[src/rtl/seg7_pkg.sv]
// Shared constants and helpers for the paged 7-segment display scanner.
package seg7_pkg;

  localparam int unsigned DIGITS = 4;
  localparam int unsigned PAGES  = 4;

  localparam logic [6:0] SEG_BLANK = 7'h7F;
  localparam logic [6:0] SEG_DASH  = 7'h3F;

  // Active-low {g,f,e,d,c,b,a}; A-E render as a dash, F as blank.
  function automatic logic [6:0] seg7_decode(input logic [3:0] bcd);
    logic [6:0] seg;
    case (bcd)
      4'h0:    seg = 7'h40;
      4'h1:    seg = 7'h79;
      4'h2:    seg = 7'h24;
      4'h3:    seg = 7'h30;
      4'h4:    seg = 7'h19;
      4'h5:    seg = 7'h12;
      4'h6:    seg = 7'h02;
      4'h7:    seg = 7'h78;
      4'h8:    seg = 7'h00;
      4'h9:    seg = 7'h10;
      4'hF:    seg = SEG_BLANK;
      default: seg = SEG_DASH;
    endcase
    return seg;
  endfunction

  // Nearest valid page above cur (wrapping); cur itself when no other page is valid.
  function automatic logic [1:0] next_valid_page(input logic [3:0] valid,
                                                 input logic [1:0] cur);
    logic [1:0] idx;
    logic [1:0] sel;
    sel = cur;
    for (int i = 3; i >= 1; i--) begin
      idx = cur + 2'(i);
      if (valid[idx]) sel = idx;
    end
    return sel;
  endfunction

endpackage

[src/rtl/bcd_to_seg7.sv]
// Combinational nibble to active-low 7-segment decoder.
module bcd_to_seg7
  import seg7_pkg::*;
(
  input  logic [3:0] i_bcd,
  output logic [6:0] o_seg_c
);

  assign o_seg_c = seg7_decode(i_bcd);

endmodule

[src/rtl/seg7_page_scan.sv]
// Rotates four status pages on synchronized clk7seg ticks and time-multiplexes
// the four digits with a blanking window at the start of each slot.
module seg7_page_scan
  import seg7_pkg::*;
#(
  parameter int unsigned SCAN_DIV   = 12500,
  parameter int unsigned BLANK_CYC  = 2,
  parameter int unsigned PAGE_TICKS = 3
) (
  input  logic        clk,
  input  logic        reset,
  input  logic        clk7seg,
  input  logic [63:0] page_bcd,
  input  logic [3:0]  page_valid,
  input  logic        hold,
  output logic [6:0]  seg,
  output logic [3:0]  dig_en,
  output logic [1:0]  page_idx
);

  localparam int unsigned SCAN_W = (SCAN_DIV > 1)   ? $clog2(SCAN_DIV)   : 1;
  localparam int unsigned TICK_W = (PAGE_TICKS > 1) ? $clog2(PAGE_TICKS) : 1;

  logic              r_sync1;
  logic              r_sync2;
  logic              r_prev;
  logic [1:0]        r_fill;
  logic              r_armed;
  logic [TICK_W-1:0] r_tick_cnt;
  logic [1:0]        r_page_idx;
  logic [SCAN_W-1:0] r_scan_cnt;
  logic [1:0]        r_dig_idx;
  logic [6:0]        r_seg;
  logic [3:0]        r_dig_en;

  logic              w_tick;
  logic              w_none_valid;
  logic [1:0]        w_next_page;
  logic [5:0]        w_nib_lsb;
  logic [3:0]        w_nibble;
  logic [6:0]        w_seg_dec;
  logic              w_blank;

  // A tick needs a low level seen after the pipeline filled, so a level
  // already high when reset releases never produces a tick.
  always_ff @(posedge clk or posedge reset) begin
    if (reset) begin
      r_sync1 <= 1'b0;
      r_sync2 <= 1'b0;
      r_prev  <= 1'b0;
      r_fill  <= 2'b00;
      r_armed <= 1'b0;
    end else begin
      r_sync1 <= clk7seg;
      r_sync2 <= r_sync1;
      r_prev  <= r_sync2;
      r_fill  <= {r_fill[0], 1'b1};
      r_armed <= r_armed | (r_fill[1] & ~r_sync2);
    end
  end

  assign w_tick       = r_armed & r_sync2 & ~r_prev;
  assign w_none_valid = (page_valid == 4'b0000);
  assign w_next_page  = next_valid_page(page_valid, r_page_idx);

  // Invalid-page jump takes priority over ticks and ignores hold.
  always_ff @(posedge clk or posedge reset) begin
    if (reset) begin
      r_tick_cnt <= '0;
      r_page_idx <= 2'd0;
    end else if (!w_none_valid) begin
      if (!page_valid[r_page_idx]) begin
        r_page_idx <= w_next_page;
        r_tick_cnt <= '0;
      end else if (w_tick && !hold) begin
        if (r_tick_cnt == TICK_W'(PAGE_TICKS - 1)) begin
          r_tick_cnt <= '0;
          r_page_idx <= w_next_page;
        end else begin
          r_tick_cnt <= r_tick_cnt + TICK_W'(1);
        end
      end
    end
  end

  always_ff @(posedge clk or posedge reset) begin
    if (reset) begin
      r_scan_cnt <= '0;
      r_dig_idx  <= 2'd0;
    end else if (r_scan_cnt == SCAN_W'(SCAN_DIV - 1)) begin
      r_scan_cnt <= '0;
      r_dig_idx  <= r_dig_idx + 2'd1;
    end else begin
      r_scan_cnt <= r_scan_cnt + SCAN_W'(1);
    end
  end

  assign w_nib_lsb = {r_page_idx, r_dig_idx, 2'b00};
  assign w_nibble  = page_bcd[w_nib_lsb +: 4];
  assign w_blank   = (r_scan_cnt < SCAN_W'(BLANK_CYC)) || w_none_valid;

  bcd_to_seg7 u_dec (
    .i_bcd   (w_nibble),
    .o_seg_c (w_seg_dec)
  );

  always_ff @(posedge clk or posedge reset) begin
    if (reset) begin
      r_seg    <= SEG_BLANK;
      r_dig_en <= 4'b1111;
    end else if (w_blank) begin
      r_seg    <= SEG_BLANK;
      r_dig_en <= 4'b1111;
    end else begin
      r_seg    <= w_seg_dec;
      r_dig_en <= ~(4'b0001 << r_dig_idx);
    end
  end

  assign seg      = r_seg;
  assign dig_en   = r_dig_en;
  assign page_idx = r_page_idx;

endmodule

[config.mk]
export PLATFORM = ihp-sg13g2
export DESIGN_NAME = seg7_page_scan
export DESIGN_NICKNAME = d
export VERILOG_FILES = /design/src/rtl/seg7_pkg.sv /design/src/rtl/bcd_to_seg7.sv /design/src/rtl/seg7_page_scan.sv
export SDC_FILE = /design/constraint.sdc
export NUM_CORES = 1
export LEC_CHECK = 0
export BUFFER_PORTS_ARGS = -buffer_cell sg13g2_buf_2
export CELL_PAD_IN_SITES_DETAIL_PLACEMENT = 0
export CELL_PAD_IN_SITES_GLOBAL_PLACEMENT = 2
export CORE_MARGIN = 22
export CORE_UTILIZATION = 34
export DETAILED_ROUTE_END_ITERATION = 10
export GPL_ROUTABILITY_DRIVEN = 0
export GPL_TIMING_DRIVEN = 0
export PLACE_DENSITY_LB_ADDON = 0.25
export REMOVE_ABC_BUFFERS = 1
export SYNTH_ARGS = -nofsm -noshare
export SYNTH_HDL_FRONTEND = slang
export SYNTH_HIERARCHICAL = 1
export SYNTH_SLANG_ARGS = --single-unit
export TNS_END_PERCENT = 1
[constraint.sdc]
create_clock -name clk -period 1.7 [get_ports clk]
set_clock_uncertainty 0.2 [all_clocks]
set_input_delay 0.085 -clock clk [delete_from_list [all_inputs] [get_ports clk]]
set_output_delay 0.085 -clock clk [all_outputs]
set_load 0.1 [all_outputs]
[ihp-sg13g2_excerpts/config.mk]
# Excerpt of ihp-sg13g2/config.mk
# A value set with ?= is a default, which the design's own settings replace.
export DONT_USE_CELLS += \
sg13g2_lgcp_1 \
sg13g2_sighold \
sg13g2_slgcp_1 \
sg13g2_dfrbp_2
export MIN_ROUTING_LAYER    ?= Metal2
export MAX_ROUTING_LAYER    ?= Metal5
[ihp-sg13g2_excerpts/tech.lef]
# Excerpt of ihp-sg13g2/lef/sg13g2_tech.lef
LAYER Metal1
  TYPE ROUTING ;
  DIRECTION HORIZONTAL ;
  PITCH 0.42 ;
  WIDTH 0.16 ;
END Metal1
LAYER Metal2
  TYPE ROUTING ;
  DIRECTION VERTICAL ;
  PITCH 0.48 ;
  WIDTH 0.20 ;
END Metal2
LAYER Metal3
  TYPE ROUTING ;
  DIRECTION HORIZONTAL ;
  PITCH 0.42 ;
  WIDTH 0.20 ;
END Metal3
LAYER Metal4
  TYPE ROUTING ;
  DIRECTION VERTICAL ;
  PITCH 0.48 ;
  WIDTH 0.20 ;
END Metal4
LAYER Metal5
  TYPE ROUTING ;
  DIRECTION HORIZONTAL ;
  PITCH 0.42 ;
  WIDTH 0.20 ;
END Metal5
# Excerpt of ihp-sg13g2/lef/sg13g2_stdcell.lef
SITE CoreSite
  CLASS CORE ;
  SIZE 0.48 BY 3.78 ;
END CoreSite
[ihp-sg13g2_excerpts/setRC.tcl]
# Excerpt of ihp-sg13g2/setRC.tcl
# Resistance in kohm and capacitance in pF, per um of wire. Final timing uses extracted values instead.
set_layer_rc -layer Metal2 -resistance 2.53519E-03 -capacitance 1.69121E-04
set_layer_rc -layer Metal3 -resistance 1.54329E-03 -capacitance 1.82832E-04
set_layer_rc -layer Metal4 -resistance 6.31424E-04 -capacitance 1.66454E-04
set_layer_rc -layer Metal5 -resistance 6.84051E-04 -capacitance 8.57431E-05
set_wire_rc -signal -resistance 2.07259E-03 -capacitance 1.73072E-04
set_wire_rc -clock -resistance 2.48603E-03 -capacitance 1.44812E-04
[ihp-sg13g2_excerpts/cells.lib]
/* An excerpt, not the whole library; the values are those that the flow read. Cells: for some kinds
   of gate, the type with the most total area after synthesis (run 1). It also covers part of the
   worst setup path after layout (run 1). Delay tables are given for some arcs of that path. Further
   tables are examples, with their first few index points only. Other cells, attributes and tables
   are omitted. */
/* ihp-sg13g2/lib/sg13g2_stdcell_typ_1p20V_25C.lib */
library (sg13g2_stdcell_typ_1p20V_25C) {
  delay_model : table_lookup;
  capacitive_load_unit (1,pf);
  leakage_power_unit : "1pW";
  time_unit : "1ns";
  voltage_unit : "1V";
  nom_temperature : 25;
  nom_voltage : 1.2;
  operating_conditions (sg13g2_stdcell_typ_1p20V_25C) {
    process : 1;
    temperature : 25;
    voltage : 1.2;
  }
  lu_table_template (TIMING_DELAY_7x7ds1) {
    variable_1 : input_net_transition;
    variable_2 : total_output_net_capacitance;
  }
  power_lut_template (passive_POWER_7x1ds1) {
    variable_1 : input_transition_time;
  }
  cell (sg13g2_buf_2) {
    area : 9.072;
    pin (X) {
      direction : "output";
      function : "A";
      timing () {
        related_pin : "A";
        timing_sense : positive_unate;
        timing_type : combinational;
        cell_fall (TIMING_DELAY_7x7ds1) {
          index_1 ("0.0186, 0.0966, 0.174, 0.3294, 0.6408, 1.263, 2.5074");
          index_2 ("0.001, 0.0468, 0.078, 0.1296, 0.216, 0.36, 0.6");
          values ( \
            "0.0610477, 0.122568, 0.157706, 0.215185, 0.311077, 0.470558, 0.736255", \
            "0.0973287, 0.160149, 0.195372, 0.252816, 0.348678, 0.508213, 0.773823", \
            "0.121182, 0.185907, 0.221283, 0.278717, 0.374545, 0.533945, 0.799671", \
            "0.154834, 0.224317, 0.259635, 0.317004, 0.4127, 0.572011, 0.837483", \
            "0.200369, 0.278554, 0.314848, 0.371552, 0.466412, 0.625818, 0.890958", \
            "0.25536, 0.348347, 0.386094, 0.442896, 0.537948, 0.696205, 0.961124", \
            "0.323575, 0.436744, 0.478766, 0.539276, 0.635419, 0.794093, 1.05872" \
          );
        }
      }
    }
    pin (A) {
      direction : "input";
      capacitance : 0.00261926;
    }
  }
  cell (sg13g2_dfrbpq_1) {
    area : 48.9888;
    cell_leakage_power : 510.516;
    pin (Q) {
      direction : "output";
      function : "IQ";
    }
    pin (CLK) {
      direction : "input";
      capacitance : 0.00276968;
      internal_power () {
        rise_power (passive_POWER_7x1ds1) {
          index_1 ("0.0186, 0.0966");
          values ( \
            "0.0110468, 0.0106605" \
          );
        }
      }
    }
    pin (D) {
      direction : "input";
      capacitance : 0.00141962;
    }
    pin (RESET_B) {
      direction : "input";
      capacitance : 0.00508666;
    }
    ff (IQ,IQN) {
      clear : "RESET_B'";
      clocked_on : "CLK";
      next_state : "D";
    }
  }
  cell (sg13g2_dfrbpq_2) {
    area : 50.8032;
    pin (Q) {
      direction : "output";
      function : "IQ";
      timing () {
        related_pin : "CLK";
        timing_sense : non_unate;
        timing_type : rising_edge;
        cell_rise (TIMING_DELAY_7x7ds1) {
          index_1 ("0.0186, 0.0966, 0.174, 0.3294, 0.6408, 1.263, 2.5074");
          index_2 ("0.001, 0.0468, 0.078, 0.1296, 0.216, 0.36, 0.6");
          values ( \
            "0.167479, 0.239245, 0.282804, 0.354412, 0.474129, 0.673521, 1.006", \
            "0.205028, 0.276785, 0.320311, 0.392013, 0.511729, 0.711206, 1.04357", \
            "0.230715, 0.302456, 0.345941, 0.417511, 0.537241, 0.736556, 1.0695", \
            "0.269105, 0.340814, 0.384362, 0.455974, 0.575667, 0.774967, 1.10725", \
            "0.3243, 0.396061, 0.439583, 0.511148, 0.630938, 0.830225, 1.16242", \
            "0.400433, 0.47233, 0.515871, 0.587529, 0.707205, 0.906748, 1.23883", \
            "0.502744, 0.575123, 0.618683, 0.690349, 0.810033, 1.00941, 1.34157" \
          );
        }
      }
    }
    pin (CLK) {
      direction : "input";
      capacitance : 0.00277906;
    }
    pin (D) {
      direction : "input";
      capacitance : 0.00142328;
    }
    pin (RESET_B) {
      direction : "input";
      capacitance : 0.00513072;
    }
    ff (IQ,IQN) {
      clear : "RESET_B'";
      clocked_on : "CLK";
      next_state : "D";
    }
  }
  cell (sg13g2_mux4_1) {
    area : 38.1024;
    cell_leakage_power : 464.975;
    pin (X) {
      direction : "output";
      function : "(A0*(!S0*!S1))+(A1*(S0*!S1))+(A2*(!S0*S1))+(A3*(S0*S1))";
    }
    pin (A0) {
      direction : "input";
      capacitance : 0.0027824;
    }
    pin (A1) {
      direction : "input";
      capacitance : 0.00275974;
    }
    pin (A2) {
      direction : "input";
      capacitance : 0.00278105;
    }
    pin (A3) {
      direction : "input";
      capacitance : 0.00284281;
    }
    pin (S0) {
      direction : "input";
      capacitance : 0.00824878;
    }
    pin (S1) {
      direction : "input";
      capacitance : 0.00501805;
    }
  }
  cell (sg13g2_nor2_1) {
    area : 7.2576;
    cell_leakage_power : 82.9235;
    pin (Y) {
      direction : "output";
      function : "!(A+B)";
    }
    pin (A) {
      direction : "input";
      capacitance : 0.00304068;
    }
    pin (B) {
      direction : "input";
      capacitance : 0.00291906;
    }
  }
}
# After elaboration in Yosys (flattened, before gate mapping)
# Memory sizes are Yosys's and may differ from the RTL's.
# Cells that the tools add are included.
dict set report word_totals {
  memories 1
  input_bits 72
  register_bits 37
  mem_bits_rw 0
  out_inout_bits 13
  romBits 112
  latchBits 0
  word_cells 63
}
# name words width read_ports rd_clocked_by_memory_dff wr line
set mem_list {}
lappend mem_list {{(no name shown)} 16 7 1 0 0 seg7_pkg.sv:13} ;# case (bcd)
dict set report classes {
  shifts 2
  muxes 20
  n_eq_ne 4
  div 0
  n_mul 0
  n_lt_le_gt_ge 5
  n_bitwise 8
  addsub 6
  n_reduce_logical 6
}
# op n
set ops {}
lappend ops {{64-bit by 7-bit variable part select with 4-bit output} 1}
lappend ops {{2-bit 2-to-1 mux} 9}
lappend ops {{14-bit by 1-bit adder with 14-bit output, second input constant} 1}
lappend ops {{14-bit equality test, second input constant} 1}
lappend ops {{14-bit by 2-bit less-than comparator with 1-bit output, second input constant} 1}
lappend ops {{14-bit 2-to-1 mux} 1}
lappend ops {{2-bit by 3-bit less-than comparator with 1-bit output, second input constant} 4}
lappend ops {{1-bit binary-select mux with 2-bit select} 4}
lappend ops {{7-bit 2-to-1 mux} 1}
lappend ops {{2-bit by 1-bit adder with 2-bit output, second input constant} 3}
lappend ops {{2-bit adder, second input constant} 2}
lappend ops {{4-bit zero test} 1}
lappend ops {{1-bit 2-to-1 mux} 4}
lappend ops {{4-bit 2-to-1 mux} 1}
lappend ops {{2-bit by 1-bit inequality test with 1-bit output, second input constant} 2}
lappend ops {{4-bit NOT} 1}
lappend ops {{1-bit by 2-bit << shifter with 4-bit output, first input constant} 1}
lappend ops {{1-bit AND} 3}
lappend ops {{1-bit NOT} 3}
lappend ops {{3-bit AND reduction} 1}
lappend ops {{2-bit equality test, second input constant} 1}
lappend ops {{2-bit AND reduction} 1}
lappend ops {{1-bit logical AND} 1}
lappend ops {{1-bit zero test} 1}
lappend ops {{other kinds (2)} 2}

# Depth between registers and ports, before layout
# Gate-level depths: netlist (run 1).
dict set report depth {
  depth_word 9
  ltp_mapped 7
  mapped_depth_nobuf 6
}

# Hierarchy
# Netlist (run 1), hierarchy kept.
# module cells_each seq_area_each_um2 area_per_inst_um2 instances
set modules_own_cells {}
lappend modules_own_cells {seg7_page_scan 178 1812.6 3777.5 1}
lappend modules_own_cells {bcd_to_seg7 25 0.0 217.7 1}

# Worst setup path before layout (run 1)
# Ideal clock, no wire load.
dict set report synth_timing {
  path_type {register to register}
  start {register r_page_idx[1] (netlist: page_idx[1])}
  end {register r_seg[1] (netlist: seg[1])}
  setup_slack_ps 24
  path_buffers 1
  required_ps 1376
  path_stages_with_launch 7
  period_less_slack_ps 1676
  setup_time_ps 124
  arrival_ps 1352
  cell_sequence {dfrbpq_1 buf_2 mux4_1 or2_2 a21oi_1 a21oi_1 nor2_1}
}
dict set report synth_via {
  elab_chain_len 3
}
# item line
set synth_lines {}
lappend synth_lines {{from (decl)} seg7_page_scan.sv:30} ;# logic [1:0] r_page_idx;
lappend synth_lines {{from (signal assigned)} seg7_page_scan.sv:73} ;# r_page_idx <= w_next_page;
lappend synth_lines {{from (signal assigned)} seg7_page_scan.sv:78} ;# r_page_idx <= w_next_page;
lappend synth_lines {{64-bit by 7-bit variable part select with 4-bit output} seg7_page_scan.sv:99} ;# assign w_nibble = page_bcd[w_nib_lsb +: 4];
lappend synth_lines {{named net w_nibble[1]} seg7_page_scan.sv:40} ;# logic [3:0] w_nibble;
lappend synth_lines {{memory 16 x 7 bit} -}
lappend synth_lines {{named net w_seg_dec[1]} seg7_page_scan.sv:41} ;# logic [6:0] w_seg_dec;
lappend synth_lines {{7-bit 2-to-1 mux} seg7_page_scan.sv:111} ;# end else if (w_blank) begin
lappend synth_lines {{to (signal assigned)} seg7_page_scan.sv:115} ;# r_seg <= w_seg_dec;
lappend synth_lines {{to (decl)} seg7_page_scan.sv:33} ;# logic [6:0] r_seg;
# The timed path passes the listed nets, and every way through them passes these cells.
# A chain may end at the register's enable or synchronous reset.

# Worst setup path in the final report (run 1)
dict set report layout_timing {
  start {register r_dig_idx[0]}
  end {register r_seg[1] (netlist: seg[1])}
}
dict set report layout_via {
  elab_chain_len 3
}
# item line
set layout_lines {}
lappend layout_lines {{from (decl)} seg7_page_scan.sv:32} ;# logic [1:0] r_dig_idx;
lappend layout_lines {{from (signal assigned)} seg7_page_scan.sv:92} ;# r_dig_idx <= r_dig_idx + 2'd1;
lappend layout_lines {{64-bit by 7-bit variable part select with 4-bit output} seg7_page_scan.sv:99}
lappend layout_lines {{named net w_nibble[1]} seg7_page_scan.sv:40}
lappend layout_lines {{memory 16 x 7 bit} -}
lappend layout_lines {{named net w_seg_dec[1]} seg7_page_scan.sv:41}
lappend layout_lines {{7-bit 2-to-1 mux} seg7_page_scan.sv:111}
# The timed path passes the listed nets, and every way through them passes these cells.

# Cells and area after synthesis (run 1), for the excerpt's cell types
# cell_type n area_um2
set synth_cells_by_type {}
lappend synth_cells_by_type {dfrbpq_1 37 1812.6}
lappend synth_cells_by_type {mux4_1 22 838.3}
lappend synth_cells_by_type {nor2_1 24 174.2}
lappend synth_cells_by_type {buf_2 3 27.2}
lappend synth_cells_by_type {{types not in the excerpt (25)} 117 1143.0}
lappend synth_cells_by_type {total 203 3995.2}

# Cell delays on the worst setup path of the routed design (run 1)
# Extracted parasitics: loads include the wires, and delays are computed at the effective capacitance, not at the whole load.
dict set report layout_path_start {
  path_type {register to register}
  launch_clock_arrival_ns 0.2170
}
# cell_type pins edges wire_delay_in_ns in_slew_ns fanout load_cap_pF arc_delay_ns
set layout_path_arcs {}
lappend layout_path_arcs {dfrbpq_2 {CLK -> Q} {rise -> rise} 0.0000 0.0383 6 0.0342 0.2288}
lappend layout_path_arcs {buf_8 {A -> X} {rise -> rise} 0.0005 0.0800 8 0.0971 0.1219}
lappend layout_path_arcs {mux4_1 {S0 -> X} {rise -> fall} 0.0032 0.0618 1 0.0058 0.2342}
lappend layout_path_arcs {mux4_1 {A2 -> X} {fall -> fall} 0.0001 0.0456 2 0.0162 0.2357}
lappend layout_path_arcs {buf_2 {A -> X} {fall -> fall} 0.0004 0.0801 8 0.0331 0.1333}
lappend layout_path_arcs {or2_2 {A -> X} {fall -> fall} 0.0002 0.0634 1 0.0035 0.1425}
lappend layout_path_arcs {a21oi_1 {A1 -> Y} {fall -> rise} 0.0000 0.0350 1 0.0045 0.0733}
lappend layout_path_arcs {a21oi_1 {B1 -> Y} {rise -> fall} 0.0000 0.0797 1 0.0042 0.0496}
lappend layout_path_arcs {nor2_1 {A -> Y} {fall -> rise} 0.0000 0.0562 1 0.0036 0.0690}
dict set report layout_capture {
  arrival_ns 1.5097
  required_ns 1.5992
  setup_slack_ns 0.0895
}

==> results.cfg, run 1 <==
[outcome]
status = finished with violations
failed_checks = hold timing

[setup_path]
reg2reg_to = seg[1]
r2r_start = r_dig_idx[0]
cp-endpoint = seg[1]
crit_path_start_kind = flop
path_class = flop to flop
path_max_fanout = 8
end_kind = flop
crit_path_start = r_dig_idx[0]
regToRegSetupSlack_ns = 0.09
cp.arrival_ns = 1.51
crit_chain = buf_8 -> mux4_1 -> mux4_1 -> buf_2 -> or2_2 -> a21oi_1 -> a21oi_1 -> nor2_1
cpPeakStageDelay_ns = 0.24
worstPathRequired_ns = 1.60
r2r_cells = 8
cp_slowest_cell = mux4_1

[die]
core_area_um2 = 11400
dieHeight_um = 152
tap_cells = 0
initial_utilization_pct = 35.0
dieArea_um2 = 23200
die_w_um = 152
rows = 28
ios = 85

[cells_and_area]
final_core_util_pct = 44.7
nets = 386
drive_above_1_share_pct = 35.2
layout.cell_area.non_filler_um2 = 5110
syn2layout_area_growth_pct = 28.0
diodes = 0

[sta]
period_share_pct = 94.7
worst_hold_slack_ns = -0.00436
drv_slew = 0
fanout_violations = 0
final_hold_viol_count = 2
timing.slew.headroom_pct = 84.2
worst_slew_pin_slew_ns = 0.395
fin_crit_ns = 1.61
timing.final.ws_setup_ns = 0.0895
fmax_mhz = 621
setup_viol = 0

[route]
wl_per_cell_um = 27.5
drtPass1Iterations = 4
drt.antenna.violating_nets = 0
drt_iter0_drc = 86
routed.top_layer = Metal4
wl_metal3_um = 5050
wl_metal4_um = 26
wl_um = 8650
via_per_inst = 5.71
vias = 1798
remaining_drc_errors = 0
metal2Wirelength_um = 3570

[global_routing]
grt_pass1_wl_um = 13000
antenna_found_initial = 0
grt_pass1_vias = 2005
grt_max_degree = 9
grt_usage_pct = 5.10
overflow = 0

[clocking]
cts_root_buf = buf_4
clock_latency_ns = 0.22
h-tree-depth = 3
clk_path_buf_depth = 2
cts_buffers = 9
cts_tree = built
cts.sinks = 37
path_clk_slew_ns = 0.04

[synth]
syn_inst = 203
syn_avg_cell_area_um2 = 19.7
synth-compound-area-share_pct = 4.40
ys_warn_count = 4
synth_area_um2 = 4000
ys_ff_latch = 37
synth_comb_area_leader = multiplexers
synth.area.mux_share_pct = 21.9
yosys.area_share.simple_pct = 17.5
yosysSeqAreaShare_pct = 45.4
ys_types = 29
yosys.area_share.xor_xnor_pct = 5.81

[place]
dpl_cell_area_um2 = 4830
port-buffer-count = 84
pre_cts_ws_ns = -0.360
dp_hpwl_um = 7020

[run]
cap_viol_max_count = 0

[power]
powerDensity_nw_per_um2 = 562
power_leakage_nw = 420
total_power_mw = 2.88
peakVddDrop_mv = 4.23

[min_path]
hold_class = input port to asynchronous set/reset pin
-- per-stage QoR --
stage / instances / setup TNS, ns
after floorplan: 196 / -1.19
after CTS: 313 / 0
after global routing: 315 / -0.0103
after detailed placement: 298 / -1.97
final: 315 / 0
after global placement: 280 / -2.92
-- layout by cell type, fill, tap and decap left out, drive strengths merged, types with 2 or more instances in the layout --
cell type	count
nand2	12
or2	2
dlygate4sd3	4
a22oi	3
nor2	25
buf	112
nor4	5
nor2b	6
mux4	22
mux2	2
a21oi	4
xor2	6
dfrbpq	37
xnor2	10
nand3	10
nand2b	4
a21o	3
inv	28
nor3	7
o21ai	6
nand4	4
-- worst max-delay path: cells and delay by family, from the launching register on --
| family | cells | cell delay, ns |
|---|---|---|
| compound gates | 2 | 0.12 |
| buf+inv | 2 | 0.25 |
| flops | 1 | 0.23 |
| mux | 2 | 0.47 |
| simple gates | 2 | 0.21 |
-- final cells by class --
class	count	area, um^2
fill	703	6320
multi-input combinational	133	1980
sequential	37	1820
timing repair buffer	107	1030
inverter	25	136
clock buffer	9	131
clock inverter	3	16.3
tie	1	7.26
-- sequential cells by signal, indices dropped and copies added (netlist names) --
signal and flops:
r_armed 1, page_idx 2, r_sync1 1, r_dig_idx 2, r_scan_cnt 14, r_tick_cnt 2
seg 7, r_sync2 1, r_prev 1, r_fill 2, dig_en 4
-- what timing repair did --
action	CTS	global route
hold buffers	4	0
setup endpoints to repair	7	6
gates resized for setup	10	5
hold endpoints to repair	4	0
setup buffers	0	3
-- how the worst min path moves through the flow --
stage                       start       endpoint  slack, ns  cells past startpoint
after CTS                    hold  r_tick_cnt[0]      0.004                      5
final                       reset  r_scan_cnt[9]     -0.004                      3
after global placement    clk7seg        r_sync1      -0.02                      1
after floorplan           clk7seg        r_sync1      -0.08                      0
after detailed placement  clk7seg        r_sync1      -0.02                      1
after global routing        reset  r_scan_cnt[8]      0.009                      3
-- synthesized netlist by cell type --
cell,number,share of area (%)
dfrbpq_1,37,45
inv_1,25,3.4
nor2_1,24,4.4
mux4_1,22,21
nand3_1,10,2.3
xnor2_1,10,3.6
nand2_1,9,1.6
nor2b_1,6,1.4
nor3_1,6,1.4
o21ai_1,6,1.4
xor2_1,6,2.2
a21oi_1,4,0.91
buf_1,4,0.73
nand2b_1,4,0.91
nand4_1,4,1.1
a21o_1,3,0.95
a22oi_1,3,0.81
buf_2,3,0.68
nand2_2,3,0.82
nor4_2,3,1.6
mux2_1,2,0.91
nor4_1,2,0.54
a221oi_1,1,0.36
nor2_2,1,0.27
nor3_2,1,0.41
or2_1,1,0.23
or2_2,1,0.27
or3_2,1,0.36
tiehi,1,0.18
-- kinds of logic (layout without fill, tap and decap cells) --
group / after synthesis / count (layout)
AND/OR/NAND/NOR: 76 / 76
flip-flops: 37 / 37
buffers and inverters: 32 / 144
multiplexers: 24 / 24
AO/OA/AOI/OAI: 17 / 17
XOR/XNOR: 16 / 16
other: 1 / 1
-- power breakdown --
part           internal (mW)  total [mW]  switching [mW]
combinational          0.432        1.12           0.692
sequential              1.32        1.36          0.0344
clock                  0.199       0.395           0.195
total                   1.95        2.88           0.921
-- routing by layer --
layer   GRT usage [%]  vias up
Metal1              -      989
Metal2           9.72      801
Metal3           10.5        8
Metal4              0        0
Metal5              0        -
Power figures use the tool's default switching activity.
==> inputs of run 2 (changes only) <==
--- a/config.mk
+++ b/config.mk
@@ -12,7 +12,6 @@
 export CORE_UTILIZATION = 34
 export DETAILED_ROUTE_END_ITERATION = 10
 export GPL_ROUTABILITY_DRIVEN = 0
-export GPL_TIMING_DRIVEN = 0
 export PLACE_DENSITY_LB_ADDON = 0.25
 export REMOVE_ABC_BUFFERS = 1
 export SYNTH_ARGS = -nofsm -noshare
==> run 2 against run 1 <==
- highest routed layer unchanged
- critical endpoint is now seg[0]
- critical path type unchanged
- first-iteration DRC count grew 1.2%
- global-route usage is essentially flat
- utilization grew 0.11 points
- total power is 0.27% lower
- die area stayed put
- wire length down 2.6%
- the run now ends clean
- largest cell class unchanged
==> results.cfg, run 2 (same netlist as run 1, synthesis figures left out) <==
[outcome]
status = complete, no violations

[setup_path]
crit_family = multiplexers
path_max_fanout = 7
crit_path_start_kind = flop
cpMostUsedCell = mux4_1
cp_slowest_cell = mux4_1
worstPathRequired_ns = 1.60
cp.arrival_ns = 1.47
end_kind = flop
crit_buf_inv = 2
path_class = flop to flop
crit_chain = buf_8 -> mux4_1 -> mux4_1 -> buf_1 -> nor2_2 -> o21ai_1 -> nand3_1 -> nor2_1
cpPeakStageDelay_ns = 0.25

[cells_and_area]
mostFrequentLayoutCells = buf_2, dfrbpq_1, inv_1
multi_input_area_um2 = 1980
n_fill_cell = 703
nets = 387
regArea_um2 = 1810
layout.cell_area.non_filler_um2 = 5130
drive_above_1_share_pct = 34.5
syn2layout_area_growth_pct = 28.3
mostFrequentLayoutCell = buf_2
largest_reg_flops = 14
diodes = 0
top_register = r_scan_cnt

[route]
drt_iter0_drc = 87
remaining_drc_errors = 0
drtPass1Iterations = 4
wl_per_cell_um = 26.7
vias = 1780
drt.antenna.violating_nets = 0
wl_um = 8430
via_per_inst = 5.63

[run]
cap_viol_max_count = 0

[sta]
fin_crit_ns = 1.57
timing.slew.headroom_pct = 86.2
period_share_pct = 92.3
worst_slew_pin_slew_ns = 0.345
setup_viol = 0
grt_setup_unrepaired = false
fmax_mhz = 637
final_hold_viol_count = 0
drv_slew = 0
fanout_violations = 0

[global_routing]
grt_pass1_vias = 2088
grt_usage_pct = 5.13
overflow = 0
grt_max_degree = 9
grt_pass1_wl_um = 13000
antenna_found_initial = 0

[power]
powerDensity_nw_per_um2 = 559
total_power_mw = 2.87
peakVddDrop_mv = 4.97
power_leakage_nw = 421

[clocking]
clk_path_buf_depth = 2
cts_setup_buffers = 0
cts_tree = built
cts.sinks = 37
clock_latency_ns = 0.22
cts_buffers = 9
h-tree-depth = 3
path_clk_slew_ns = 0.04
cts_root_buf = buf_4

[die]
dieHeight_um = 152
initial_utilization_pct = 35.0
core_area_um2 = 11400
rows = 28
dieArea_um2 = 23200
tap_cells = 0
ios = 85
die_w_um = 152

[place]
port-buffer-count = 84
dpl_cell_area_um2 = 4890
dp_hpwl_um = 7030

[min_path]
hold_class = flop to flop
run 2: routing by layer:
layer   vias to the layer above  wire (um)  GRT usage, %
Metal1                      988          -             -
Metal2                      778       3270          9.35
Metal3                       14       5120          10.9
Metal4                        0         35             0
Metal5                        -          0             0
run 2: worst reg2reg max path: cells and delay by family (launching register included):
family                 cells  stage delay, ns
AO/OA/AOI/OAI              1            0.11
buffers and inverters      2            0.24
AND/OR/NAND/NOR            3            0.22
flip-flops                 1            0.22
multiplexers               2            0.46
run 2: worst paths after layout:
path                               from           end  slack [ns]  cells past startpoint
min in group asynchronous         reset       r_armed        0.36                      3
max in group asynchronous         reset  r_dig_idx[0]        0.53                      5
min reg2reg                     r_sync1       r_sync2       0.002                      0
max reg2reg                r_dig_idx[0]        seg[0]        0.13                      8
min                             r_sync1       r_sync2       0.002                      0
max                        r_dig_idx[0]        seg[0]        0.13                      8
run 2: cell type report:
| cell class | instances | share of cell area (%) |
|---|---|---|
| repair buffers | 108 | 20.3 |
| multi-input cells | 133 | 38.7 |
| tie cells | 1 | 0.142 |
| clock buffers | 9 | 2.55 |
| inverters | 25 | 2.65 |
| flip-flops and latches | 37 | 35.4 |
| clock inverters | 3 | 0.318 |
run 2: repair_timing:
action                     4_1_cts  5_1_grt
hold buffers                     5        0
setup endpoints to repair        0        4
hold endpoints to repair         8        0
gates resized for setup          0        2
run 2: power by group:
group / internal, mW / total, mW / switching (mW)
registers: 1.32 / 1.38 / 0.0511
logic: 0.433 / 1.10 / 0.671
clock network: 0.199 / 0.389 / 0.190
total: 1.96 / 2.87 / 0.912
run 2: stage by stage:
stage,utilization (%),hold WS (ns),setup TNS (ns),std cells,setup WS (ns)
5_1_grt,44.9,0.0124,0,316,0.0139
3_3_place_gp,42.8,-0.0236,0,299,0.143
4_1_cts,44.8,0.00327,0,316,0.0764
3_5_place_dp,42.8,-0.0228,0,299,0.0959
6_report,44.9,0.00188,0,316,0.131
2_1_floorplan,-,-0.0828,-1.19,196,-0.219
==> inputs of run 3 (changes only) <==
--- a/config.mk
+++ b/config.mk
@@ -8,6 +8,7 @@
 export BUFFER_PORTS_ARGS = -buffer_cell sg13g2_buf_2
 export CELL_PAD_IN_SITES_DETAIL_PLACEMENT = 0
 export CELL_PAD_IN_SITES_GLOBAL_PLACEMENT = 2
+export CORE_ASPECT_RATIO = 1.1
 export CORE_MARGIN = 22
 export CORE_UTILIZATION = 34
 export DETAILED_ROUTE_END_ITERATION = 10
==> run 3 against run 2 <==
- via count increased by 0.79%
- largest power group unchanged
- setup slack got worse by 0.025 ns
- sequential share of layout area decreased by 0.073 points
- highest routed layer unchanged
- sequential power about the same
- critical path depth decreased by 1
==> results.cfg, run 3 (same netlist as run 1, synthesis figures left out) <==
[route]
drt.antenna.violating_nets = 0
wl_um = 8640
drt_iter0_drc = 60
drtPass1Iterations = 3
via_per_inst = 5.68
remaining_drc_errors = 0
wl_per_cell_um = 27.3
vias = 1794

[sta]
timing.slew.headroom_pct = 85.3
fin_crit_ns = 1.59
final_hold_viol_count = 0
fanout_violations = 0
drv_slew = 0
setup_viol = 0
timing.final.ws_setup_ns = 0.105
period_share_pct = 93.8
grt_setup_unrepaired = false
fmax_mhz = 627
worst_slew_pin_slew_ns = 0.369

[power]
switching_share_pct = 32.0
p_comb_share_pct = 38.6
p_sw_mw = 0.927
intPower_mw = 1.97
peakVddDrop_mv = 3.85
powerDensity_nw_per_um2 = 564
seqPwrFrac_pct = 47.7
power_leakage_nw = 413
power_frac_clock_pct = 13.7

[clocking]
cts_root_buf = buf_4
cts_tree = built
cts.sinks = 37
clock_latency_ns = 0.23
h-tree-depth = 3
path_clk_slew_ns = 0.04
cts_resized = 0
cts_buffers = 9
clk_path_buf_depth = 2

[cells_and_area]
mostFrequentLayoutCell = buf_2
multi_input_area_um2 = 1980
mostFrequentLayoutCells = buf_2, dfrbpq_1, inv_1
diodes = 0
regArea_um2 = 1810
nets = 387
n_fill_cell = 688
layout.cell_area.non_filler_um2 = 5130
drive_above_1_share_pct = 34.5
largest_reg_flops = 14
top_register = r_scan_cnt
syn2layout_area_growth_pct = 28.5

[place]
port-buffer-count = 84
dp_hpwl_um = 7090
dpl_cell_area_um2 = 4880
pre_cts_ws_ns = 0.113

[setup_path]
cp_slowest_cell = mux4_1
cp.arrival_ns = 1.50
cpPeakStageDelay_ns = 0.26
crit_buf_inv = 1
worstPathRequired_ns = 1.61
crit_family = multiplexers
path_max_fanout = 8
path_class = flop to flop
crit_path_start_kind = flop
cpMostUsedCell = mux4_1
end_kind = flop
crit_chain = buf_4 -> mux4_1 -> mux4_1 -> nor2b_1 -> o21ai_1 -> nand3_1 -> nor2_1

[global_routing]
antenna_found_initial = 0
grt_pass1_wl_um = 13400
grt_pass1_vias = 2049
grt_usage_pct = 5.36
overflow = 0
grt_max_degree = 9

[run]
cap_viol_max_count = 0

[die]
die_w_um = 147
ios = 85
core_area_um2 = 11300
initial_utilization_pct = 35.3
dieHeight_um = 158
dieArea_um2 = 23200
rows = 29
tap_cells = 0

[min_path]
hold_class = input port to flop

[outcome]
status = complete, no violations
run 3: what timing repair did:
item	in CTS	in global routing
hold buffers	5	0
setup buffers	0	2
setup endpoints to repair	0	1
endpoints found under the hold margin	6	0
run 3: power by group through the flow:
stage / Sequential (mW) / Combinational [mW] / Clock, mW
6_report: 1.38 / 1.12 / 0.396
2_1_floorplan: 1.48 / 0.769 / 0
4_1_cts: 1.39 / 1.11 / 0.413
5_1_grt: 1.40 / 1.21 / 0.448
3_5_place_dp: 1.40 / 1.10 / 0
3_3_place_gp: 1.40 / 1.10 / 0
run 3: final cells by class:
cell class	instances	share of cell area, %
multi-input cells	133	38.6
clock inverters	3	0.318
tie cells	1	0.141
inverters	25	2.65
flip-flops and latches	37	35.3
repair buffers	108	20.4
clock buffers	9	2.55
run 3: metrics by stage:
| stage | power [mW] | std cells | hold WS, ns | TNS [ns] | util, % |
|---|---|---|---|---|---|
| global route | 3.05 | 316 | 0.0243 | 0 | 45.4 |
| global placement | 2.50 | 297 | -0.0244 | 0 | 43.2 |
| floorplan | 2.25 | 196 | -0.0828 | -1.19 | - |
| CTS | 2.91 | 314 | 0.00315 | 0 | 45.2 |
| finish | 2.89 | 316 | 0.00647 | 0 | 45.4 |
| detailed placement | 2.50 | 297 | -0.0226 | 0 | 43.2 |
run 3: metal layers:
layer | GRT usage, % | vias to the layer above | share of wire, % | wire length, um
Metal5 | 0 | - | 0 | 0
Metal4 | 0 | 0 | 0.37 | 32
Metal3 | 10.3 | 6 | 56 | 4840
Metal2 | 11.2 | 797 | 44 | 3770
Metal1 | - | 991 | - | -
run 3: final timing paths:
kind	startpoint	end	slack, ns	cells past startpoint
max	r_dig_idx[0]	seg[5]	0.11	7
min reg2reg	r_sync2	r_prev	0.02	0
min in group asynchronous	reset	r_scan_cnt[13]	0.36	3
max in group asynchronous	reset	dig_en[2]	0.54	5
min	hold	r_tick_cnt[0]	0.006	5
max reg2reg	r_dig_idx[0]	seg[5]	0.11	7
run 3: tightest hold or removal path, delay by kind of cell:
kind                   cells  cell delay (ns)
buffers and inverters      1             0.05
multiplexers               1             0.11
AND/OR/NAND/NOR            3             0.16
